[src/rtl/led_pattern_ctrl.sv]
// Multi-channel LED pattern generator: per-channel off/on/slow/fast blink,
// fixed-duty PWM dim and triangle-ramped breathing, one registered output per LED.
module led_pattern_ctrl #(
    parameter int N_CH         = 4,
    parameter int CNT_W        = 30,
    parameter int HALF_SLOW    = 50000000,
    parameter int HALF_FAST    = 5000000,
    parameter int PWM_W        = 8,
    parameter int BREATHE_STEP = 200000
) (
    input  logic                clk,
    input  logic                rstn,
    input  logic [3*N_CH-1:0]   mode,
    input  logic [PWM_W-1:0]    duty,
    output logic [N_CH-1:0]     led
);

    typedef enum logic [2:0] {
        M_HOLD    = 3'd0,
        M_SLOW    = 3'd1,
        M_FAST    = 3'd2,
        M_ON      = 3'd3,
        M_OFF     = 3'd4,
        M_DIM     = 3'd5,
        M_BREATHE = 3'd6,
        M_HOLD7   = 3'd7
    } mode_e;

    localparam logic [CNT_W-1:0] SLOW_LAST    = CNT_W'(HALF_SLOW - 1);
    localparam logic [CNT_W-1:0] FAST_LAST    = CNT_W'(HALF_FAST - 1);
    localparam logic [CNT_W-1:0] STEP_LAST    = CNT_W'(BREATHE_STEP - 1);
    localparam logic [PWM_W-1:0] PWM_MAX      = '1;

    logic [PWM_W-1:0] r_pwm_cnt;
    logic [PWM_W-1:0] r_duty_q;

    // Shared PWM timebase; duty is sampled only at the frame boundary so a
    // DIM channel never sees a width change part-way through a frame.
    // NOTE: sequential state uses non-blocking assignments so every register
    // samples pre-edge values regardless of block ordering.
    always_ff @(posedge clk or negedge rstn) begin
        if (!rstn) begin
            r_pwm_cnt <= '0;
            r_duty_q  <= '0;
        end else begin
            r_pwm_cnt <= r_pwm_cnt + PWM_W'(1);
            if (r_pwm_cnt == PWM_MAX)
                r_duty_q <= duty;
        end
    end

    for (genvar gi = 0; gi < N_CH; gi++) begin : g_ch
        mode_e             w_req;
        mode_e             r_am;
        logic [CNT_W-1:0]  r_cnt;
        logic [CNT_W-1:0]  w_last;
        logic [PWM_W-1:0]  r_level;
        logic              r_dir_down;
        logic              r_led;
        logic              w_load;
        logic              w_hit;

        assign w_req  = mode_e'(mode[3*gi +: 3]);
        assign w_load = (w_req != M_HOLD) && (w_req != M_HOLD7) && (w_req != r_am);
        assign w_hit  = (r_cnt == w_last);
        assign led[gi] = r_led;

        // NOTE: every combinational output gets a default first so no latch is inferred.
        always_comb begin
            w_last = STEP_LAST;
            case (r_am)
                M_SLOW:  w_last = SLOW_LAST;
                M_FAST:  w_last = FAST_LAST;
                default: w_last = STEP_LAST;
            endcase
        end

        // A mode load wins over any toggle/step due in the same cycle.
        always_ff @(posedge clk or negedge rstn) begin
            if (!rstn) begin
                r_am       <= M_OFF;
                r_cnt      <= '0;
                r_level    <= '0;
                r_dir_down <= 1'b0;
                r_led      <= 1'b0;
            end else if (w_load) begin
                r_am       <= w_req;
                r_cnt      <= '0;
                r_level    <= '0;
                r_dir_down <= 1'b0;
                r_led      <= (w_req == M_SLOW) || (w_req == M_FAST) || (w_req == M_ON);
            end else begin
                case (r_am)
                    M_SLOW, M_FAST: begin
                        if (w_hit) begin
                            r_cnt <= '0;
                            r_led <= ~r_led;
                        end else begin
                            r_cnt <= r_cnt + CNT_W'(1);
                        end
                    end
                    M_ON:  r_led <= 1'b1;
                    M_OFF: r_led <= 1'b0;
                    M_DIM: r_led <= (r_pwm_cnt < r_duty_q);
                    M_BREATHE: begin
                        r_led <= (r_pwm_cnt < r_level);
                        if (w_hit) begin
                            r_cnt <= '0;
                            // Reverse at the endpoints so each extreme lasts one step.
                            if (!r_dir_down) begin
                                if (r_level == PWM_MAX) begin
                                    r_dir_down <= 1'b1;
                                    r_level    <= r_level - PWM_W'(1);
                                end else begin
                                    r_level    <= r_level + PWM_W'(1);
                                end
                            end else begin
                                if (r_level == '0) begin
                                    r_dir_down <= 1'b0;
                                    r_level    <= r_level + PWM_W'(1);
                                end else begin
                                    r_level    <= r_level - PWM_W'(1);
                                end
                            end
                        end else begin
                            r_cnt <= r_cnt + CNT_W'(1);
                        end
                    end
                    default: r_led <= r_led;
                endcase
            end
        end
    end

endmodule

[config.mk]
export PLATFORM = asap7
export DESIGN_NAME = led_pattern_ctrl
export DESIGN_NICKNAME = d
export VERILOG_FILES = /design/src/rtl/led_pattern_ctrl.sv
export SDC_FILE = /design/constraint.sdc
export NUM_CORES = 1
export LEC_CHECK = 0
export ABC_CLOCK_PERIOD_IN_PS = 365
export BUFFER_PORTS_ARGS = -buffer_cell BUFx2_ASAP7_75t_R
export CORE_MARGIN = 1.2
export CORE_UTILIZATION = 55
export CORNER = BC
export DETAILED_ROUTE_END_ITERATION = 7
export PLACE_DENSITY = 0.82
export SLEW_MARGIN = 20
export SYNTH_ARGS = -nofsm -noshare
export SYNTH_HDL_FRONTEND = slang
export SYNTH_SLANG_ARGS = --single-unit
[constraint.sdc]
# times in ps, capacitances in fF
create_clock -name clk -period 365 [get_ports clk]
set_input_delay 73 -clock clk [delete_from_list [all_inputs] [get_ports clk]]
set_output_delay 73 -clock clk [all_outputs]
set_load 2 [all_outputs]
==> results of run 1 <==
## registers in the layout, summed over array words and instances (netlist names)
signal,cells
g_ch.r_dir_down,4
g_ch.r_cnt,120
g_ch.r_led,4
r_duty_q,8
g_ch.r_level,32
g_ch.r_am,12
r_pwm_cnt,8
## cells by family (layout without fill, tap and decap cells)
logic type,count (synthesis),in the layout
AOI/OAI and AO/OA,311,311
DFF,188,188
other,1,188
and+or+nand+nor,624,624
adders and majority gates,6,6
xor gates and xnor gates,90,90
buffers and inverters,204,197
## routing by layer
layer,GRT usage,vias to the layer above,part of all wire
M1,-,5224,-
M4,0.01766,44,0.097
M7,0,-,0
M3,0.2049,854,0.52
M6,0,0,0
M2,0.2368,7753,0.37
M5,0.01791,0,0.013
## synthesized netlist by cell type, types with 12 or more instances
cell type	count	area share
OA21x2	50	0.027
OR5x1	37	0.022
NAND2x1	86	0.039
AOI22x1	12	0.0091
XNOR2x2	31	0.026
AOI21x1	21	0.013
AND2x2	106	0.048
NOR2x1	35	0.016
OR3x1	106	0.048
AND4x1	23	0.012
DFFASRHQNx1	188	0.37
BUFx2	83	0.032
AO22x1	13	0.0089
AND3x1	95	0.043
OAI21x1	49	0.030
AO21x1	84	0.038
OR2x2	40	0.018
XOR2x2	59	0.049
OA211x2	33	0.020
INVx1	116	0.026
OR4x1	65	0.035
AO32x1	13	0.0079
## worst max-delay path by stage
stage                                         end  slack (ps)
floorplan           g_ch[2].r_cnt[23]$_DFFE_PN0P_          61
global placement    g_ch[0].r_cnt[17]$_DFFE_PN0P_          48
detailed placement  g_ch[0].r_cnt[17]$_DFFE_PN0P_          43
CTS                 g_ch[1].r_cnt[17]$_DFFE_PN0P_          50
global route        g_ch[1].r_cnt[17]$_DFFE_PN0P_          40
finish              g_ch[1].r_cnt[17]$_DFFE_PN0P_          51
## where the power goes
part	internal, uW	switching [uW]
sequential	535	85.0
combinational	347	471
clock	322	308
total	1200	863
## area by class of cell
| cell class | instances | area [sq um] |
|---|---|---|
| Tap cell | 136 | 3.966 |
| Multi-Input combinational cell | 1031 | 109.1 |
| Fill cell | 1775 | 134.9 |
| Sequential cell | 188 | 71.27 |
| Clock buffer | 20 | 3.951 |
| Tie cell | 188 | 8.223 |
| Timing Repair Buffer | 50 | 4.155 |
| Inverter | 116 | 5.074 |
| Clock inverter | 11 | 1.429 |
## through the flow
step           hold slack, ps  setup WS [ps]  utilization  area (sq um)
4_1_cts                 19.11          49.51       0.6056         207.1
5_1_grt                 14.80          40.35       0.6056         207.1
6_report                18.71          50.95       0.6056         207.1
3_5_place_dp            42.46          43.36       0.5899         201.8
2_1_floorplan           40.69          60.68            -         200.2
3_3_place_gp            41.90          47.87       0.5899         201.8
## worst max-delay path: cells and delay by family, from the launching register on
| kind | cells | cell delay (ps) |
|---|---|---|
| buffers and inverters | 1 | 40 |
| and+or+nand+nor | 2 | 60 |
| DFF | 1 | 73 |
| AOI/OAI and AO/OA | 3 | 131 |
==> flow_metrics.tcl, run 1 <==
set metrics [dict create \
    clock_latency_ps 66 \
    fin_skew_ps 5.560 \
    clkSlewWorstSetupHoldPaths_ps 14 \
    power_density_nw_per_um2 9982 \
    postCtsHoldBufs 0 \
    vdd_drop_max_v 0.004017 \
    core_sq_um 342.0 \
    die_y_um 21.09 \
    power.total_uw 2068 \
    avgRoutedWirePerCell_um 2.036 \
    htree_levels 4 \
    dpl.cell_count 1709 \
    cts_setup_buffers 0 \
    cts_buffers 17 \
    dp_hpwl_mm 2.544 \
    final_nets 1614 \
    drc_errors 0 \
    area_growth_pct 7.850 \
    synth_area_sq_um 192.1 \
    slowest_stage "DFFASRHQNx1" \
    numPortBuffers 25 \
    ys_ff_latch 188 \
    ctsLongestPathBuffers 2 \
    die_width_um 21.09 \
    die_area_sq_um 444.7 \
    wl_m2_mm 1.299 \
    worstMarginPinSlew_ps 182.6 \
    ys_seq_area_frac 0.3711 \
    wl_m3_mm 1.852 \
    status "completed" \
    wirelength_mm 3.542 \
    slew_headroom 0.4294 \
    regToRegSetupSlack_ps 51 \
    grt_start_max_net_pins 59 \
    final-setup-viol-count 0 \
    leakage_uw 0.1089 \
    grt_usage 0.09823 \
    yosys.area_share.simple 0.3037 \
    max_freq_ghz 3.184 \
    cts-root-buf "BUFx4" \
    cts_resized 0 \
    max_stage_delay_ps 73 \
    first_pass_iters 4 \
    synthAdderAreaFrac 0.004099 \
    cts_tree "done" \
    cp-startpoint "g_ch[1].r_am[0]$_DFFE_PN0P_" \
    wl_m4_um 342 \
    final_hold_viol_count 0 \
    drive_above_1_share 0.2737 \
    path_cells "INVx1 > OR3x1 > AO221x1 > OR4x2 > AO21x1 > OA211x2" \
    synthFlopType "DFFASRHQNx1" \
    cp.required_ps 422 \
    ios 26 \
    diodes 0 \
    ys_types 41 \
    post-route-period-util 0.8604 \
    grt_pass1_vias 12386 \
    crit_arrival_ps 371 \
    synth-async-reset-ratio 1.000 \
    tns_ps 0 \
    fp-row-count 68 \
    worst_setup_path_end_kind "flop" \
    worst_r2r_endpoint "g_ch[1].r_cnt[17]$_DFFE_PN0P_" \
    route.vias.total 13875 \
    avgSynthCellArea_sq_um 0.1349 \
    drv_cap 0 \
    antenna_left 0 \
    r2r_cells 6 \
    crit_type "flop to flop" \
    drv_slew 0 \
    fin_crit_ps 314.1 \
    routed_via_density 7.974 \
    synth_compound_gate_area_share 0.1850 \
    instances_no_fill 1740 \
    grt_overflow 0 \
    synth_comb_area_leader "simple AND/OR/NAND/NOR gates" \
    cp_max_fo 22 \
    syn_inst 1424 \
    drt_iter0_markers 383 \
    layout.cells.most_common_list "188 x DFFASRHQNx1, 188 x TIEHIx1, 116 x INVx1" \
    critPathLaunchType "flop" \
    place_congestion 0.5651 \
    grt_pass1_wl_mm 5.868 \
    synth-xor-area-share 0.07515 \
    start_util 0.5615 \
    cts_sinks 188 \
    ys.warnings.count 1 \
    rsz0062_at_grt "no" \
    reg2reg_from "g_ch[1].r_am[0]$_DFFE_PN0P_" \
    min_path_type "input pin to asynchronous set/reset pin" \
]
(Power assumes the default switching activity.)
==> run 2, diff against run 1 <==
Settings changed: CTS_BUF_LIST set to BUFx16f_ASAP7_75t_R.
==> flow_metrics.tcl, run 2 (synthesis gave the netlist of run 1 again) <==
set metrics [dict create \
    status "completed" \
    wl_m3_mm 1.864 \
    diodes 0 \
    routed_via_density 8.018 \
    die_y_um 21.09 \
    top_regs "g_ch.r_cnt: 120 flops, g_ch.r_level: 32 flops, g_ch.r_am: 12 flops" \
    route.vias.total 13951 \
    max_freq_ghz 3.160 \
    avgRoutedWirePerCell_um 2.052 \
    dp_hpwl_mm 2.544 \
    wl_m4_um 351 \
    first_pass_iters 6 \
    worst_setup_path_end_kind "flop" \
    htree_levels 4 \
    drv_cap 0 \
    vdd_drop_max_v 0.006452 \
    largest_reg_flops 120 \
    top_register "g_ch.r_cnt" \
    fp-row-count 68 \
    setup_ws_ps 48.52 \
    crit_type "flop to flop" \
    drv_slew 0 \
    drive_above_1_share 0.2737 \
    wirelength_mm 3.570 \
    post-route-period-util 0.8671 \
    grt_start_max_net_pins 59 \
    layout.cells.most_common_list "188 x DFFASRHQNx1, 188 x TIEHIx1, 116 x INVx1" \
    power.total_uw 2229 \
    grt_usage 0.09906 \
    final_nets 1614 \
    grt_overflow 0 \
    clock_latency_ps 49 \
    cts_tree "done" \
    cts_buffers 17 \
    pre_cts_slack_ps 43.36 \
    tns_ps 0 \
    top_layer "M6" \
    die_area_sq_um 444.7 \
    rsz0062_at_grt "no" \
    slew_headroom 0.4308 \
    area_growth_pct 8.723 \
    finish.instance_area_sq_um 208.8 \
    ctsLongestPathBuffers 2 \
    cp.required_ps 404 \
    cp_max_fo 22 \
    grt_pass1_wl_mm 5.910 \
    worstMarginPinSlew_ps 182.2 \
    die_width_um 21.09 \
    leakage_uw 0.1108 \
    cts_sinks 188 \
    power_density_nw_per_um2 10670 \
    wl_m2_mm 1.301 \
    min_path_type "input pin to asynchronous set/reset pin" \
    clkSlewWorstSetupHoldPaths_ps 11 \
    dpl_cell_area_sq_um 201.8 \
    start_util 0.5615 \
    grt_pass1_vias 12480 \
    critPathLaunchType "flop" \
    drt_iter0_markers 400 \
    cts_setup_buffers 0 \
    final_hold_viol_count 0 \
    numPortBuffers 25 \
    final-setup-viol-count 0 \
    fin_skew_ps 7.022 \
    antenna_left 0 \
    drc_errors 0 \
    ios 26 \
    postCtsHoldBufs 0 \
    cts_resized 0 \
    fin_crit_ps 316.5 \
    place_congestion 0.5651 \
    crit_arrival_ps 356 \
    cts-root-buf "BUFx16f" \
    core_sq_um 342.0 \
]
-- run 2: cell types whose count changed in the layout (fill, tap and decap cells not counted), sizes merged --
cell	delta
BUF	-3
INV	+3
-- run 2: stage by stage --
step,utilization,hold WS [ps],cells
6_report,0.6105,36.27,1740
5_1_grt,0.6105,33.48,1740
4_1_cts,0.6105,35.43,1740
3_5_place_dp,0.5899,42.46,1709
3_3_place_gp,0.5899,41.90,1709
2_1_floorplan,-,40.69,1611
-- run 2: final timing paths --
path | from | to | slack, ps | cells after the start
worst max-delay path | g_ch[1].r_am[0]$_DFFE_PN0P_ | g_ch[1].r_cnt[17]$_DFFE_PN0P_ | 49 | 6
worst min-delay path | rstn | g_ch[1].r_cnt[18]$_DFFE_PN0P_ | 36 | 1
worst max register to register | g_ch[1].r_am[0]$_DFFE_PN0P_ | g_ch[1].r_cnt[17]$_DFFE_PN0P_ | 49 | 6
worst min register to register | g_ch[1].r_led$_DFFE_PN0P_ | g_ch[1].r_led$_DFFE_PN0P_ | 43 | 1
max in group asynchronous | rstn | g_ch[3].r_dir_down$_DFFE_PN0P_ | 219 | 2
min in group clk | duty[1] | r_duty_q[1]$_DFFE_PN0P_ | 38 | 2
-- run 2: report_power, final --
part           switching [uW]  total (uW)  internal, uW
sequential               85.1         622           537
clock                     342         790           448
combinational             470         817           347
-- run 2: critical path, stage by stage (launching register included) --
cell	delay, ps
DFFASRHQNx1	72
INVx1	40
OR3x1	29
AO221x1	24
OR4x2	32
AO21x1	53
OA211x2	54
-- run 2: area by class of cell --
| cell class | count | area, sq um |
|---|---|---|
| Fill cell | 1757 | 133.2 |
| Sequential cell | 188 | 71.27 |
| Tie cell | 188 | 8.223 |
| Tap cell | 136 | 3.966 |
| Inverter | 116 | 5.074 |
| Clock buffer | 17 | 5.453 |
| Clock inverter | 14 | 1.604 |
| Multi-Input combinational cell | 1031 | 109.1 |
| Timing Repair Buffer | 50 | 4.155 |
-- run 2: per-layer routing --
metal	GRT usage	vias to the layer above
M7	0	-
M6	0	0
M5	0.01736	2
M4	0.01907	64
M3	0.2075	884
M2	0.2372	7777
M1	-	5224
==> run 3, diff against run 2 <==
Settings changed: CELL_PAD_IN_SITES_DETAIL_PLACEMENT set to 1, CELL_PAD_IN_SITES_GLOBAL_PLACEMENT set to 1, CORE_UTILIZATION 55 to 52, PLACE_DENSITY 0.82 to 0.91.
==> flow_metrics.tcl, run 3 (synthesis gave the netlist of run 1 again) <==
set metrics [dict create \
    wl_m3_mm 2.027 \
    wirelength_mm 3.956 \
    post-route-period-util 0.8873 \
    power_density_nw_per_um2 10600 \
    multiInputGateArea_sq_um 109.1 \
    grt_start_max_net_pins 51 \
    r2r_cells 8 \
    cts_buffers 17 \
    drive_above_1_share 0.2714 \
    cp_max_fo 13 \
    setup_ws_ps 41.14 \
    wl_m2_mm 1.499 \
    clock_latency_ps 50 \
    critPathLaunchType "flop" \
    start_util 0.5301 \
    worst_setup_path_end_kind "flop" \
    grt_overflow 0 \
    final_nets 1616 \
    cts_tree "done" \
    postCtsHoldBufs 0 \
    die_width_um 21.62 \
    route.vias.total 14137 \
    ctsLongestPathBuffers 2 \
    layout.cells.most_common_list "188 x DFFASRHQNx1, 188 x TIEHIx1, 119 x INVx1" \
    first_pass_iters 3 \
    drt_iter0_markers 344 \
    fin_crit_ps 323.9 \
    max_stage_delay_ps 74 \
    avgRoutedWirePerCell_um 2.270 \
    slowest_stage "DFFASRHQNx1" \
    drc_errors 0 \
    slew_headroom 0.6183 \
    pre_cts_slack_ps 44.32 \
    cp-startpoint "g_ch[3].r_am[1]$_DFFE_PN0P_" \
    regArea_sq_um 71.27 \
    crit_arrival_ps 355 \
    cts_sinks 188 \
    grt_pass1_vias 13163 \
    crit_end "g_ch[3].r_level[7]$_DFFE_PN0P_" \
    reg2reg_from "g_ch[3].r_am[1]$_DFFE_PN0P_" \
    tns_ps 0 \
    top_regs "g_ch.r_cnt: 120 flops, g_ch.r_level: 32 flops, g_ch.r_am: 12 flops" \
    vdd_drop_max_v 0.005526 \
    worst_r2r_endpoint "g_ch[3].r_level[7]$_DFFE_PN0P_" \
    fp-row-count 70 \
    cp.required_ps 396 \
    max_freq_ghz 3.088 \
    clkSlewWorstSetupHoldPaths_ps 13 \
    drv_slew 0 \
    numPortBuffers 25 \
    top_register "g_ch.r_cnt" \
    power.total_uw 2208 \
    regToRegSetupSlack_ps 41 \
    grt_usage 0.1041 \
    antenna_left 0 \
    wl_m4_um 384 \
    die_y_um 21.62 \
    final_hold_viol_count 0 \
    ios 26 \
    cts_setup_buffers 0 \
    area_growth_pct 8.419 \
    htree_levels 4 \
    status "completed" \
    leakage_uw 0.1105 \
    routed_via_density 8.111 \
    fin_skew_ps 6.446 \
    final-setup-viol-count 0 \
    die_area_sq_um 467.3 \
    n_fill_cell 2565 \
    cts-root-buf "BUFx16f" \
    largest_reg_flops 120 \
    path_cells "XOR2x2 > NAND2x1 > OR4x1 > AO22x1 > OR4x1 > NAND2x1 > AND4x1 > AO221x1" \
    rsz0062_at_grt "no" \
    cts_resized 0 \
    crit_type "flop to flop" \
    worstMarginPinSlew_ps 122.1 \
    min_path_type "input pin to asynchronous set/reset pin" \
    drv_cap 0 \
    dp_hpwl_mm 2.839 \
    diodes 0 \
    place_congestion 0.5851 \
    core_sq_um 362.3 \
    grt_pass1_wl_mm 6.488 \
]
## run 3: cell type report
type	instances	area share
flip-flops and latches	188	0.3422
repair buffers	52	0.02080
tie cells	188	0.03949
well taps	140	0.01961
multi-input cells	1031	0.5238
clock buffers	17	0.02619
clock inverters	11	0.003501
inverters	116	0.02437
## run 3: power by group
part           internal [uW]  switching (uW)  total (uW)
Combinational            356             477         832
Sequential               537            85.6         623
Clock                    437             316         753
Total                   1330             878        2210
## run 3: worst min-delay path by stage
stage	endpoint	cells past startpoint	start	slack, ps
after floorplan	g_ch[1].r_led$_DFFE_PN0P_	1	g_ch[1].r_led$_DFFE_PN0P_	41
after global placement	g_ch[1].r_led$_DFFE_PN0P_	1	g_ch[1].r_led$_DFFE_PN0P_	43
after detailed placement	g_ch[1].r_led$_DFFE_PN0P_	1	g_ch[1].r_led$_DFFE_PN0P_	43
after CTS	r_duty_q[0]$_DFFE_PN0P_	2	duty[0]	31
after global routing	r_duty_q[0]$_DFFE_PN0P_	2	duty[0]	34
final	g_ch[1].r_cnt[13]$_DFFE_PN0P_	1	rstn	37
## run 3: worst max-delay path, delay by kind of cell (launching register included)
| kind | cells | cell delay, ps |
|---|---|---|
| DFF | 1 | 74 |
| AOI/OAI and AO/OA | 2 | 38 |
| xor gates and xnor gates | 1 | 39 |
| and+or+nand+nor | 5 | 147 |
## run 3: per-layer routing
layer,global-route usage,share of wire
M2,0.2533,0.38
M3,0.2131,0.51
M4,0.02404,0.097
M5,0.01620,0.011
M6,0,0
M7,0,0
## run 3: metrics by stage
stage               hold WS, ps  area [sq um]  utilization  instances
finish                    36.57         208.2       0.5747       1743
floorplan                 40.69         200.2            -       1611
CTS                       30.70         208.2       0.5747       1743
global route              33.91         208.2       0.5747       1743
detailed placement        43.32         202.1       0.5577       1715
global placement          42.83         202.1       0.5577       1715
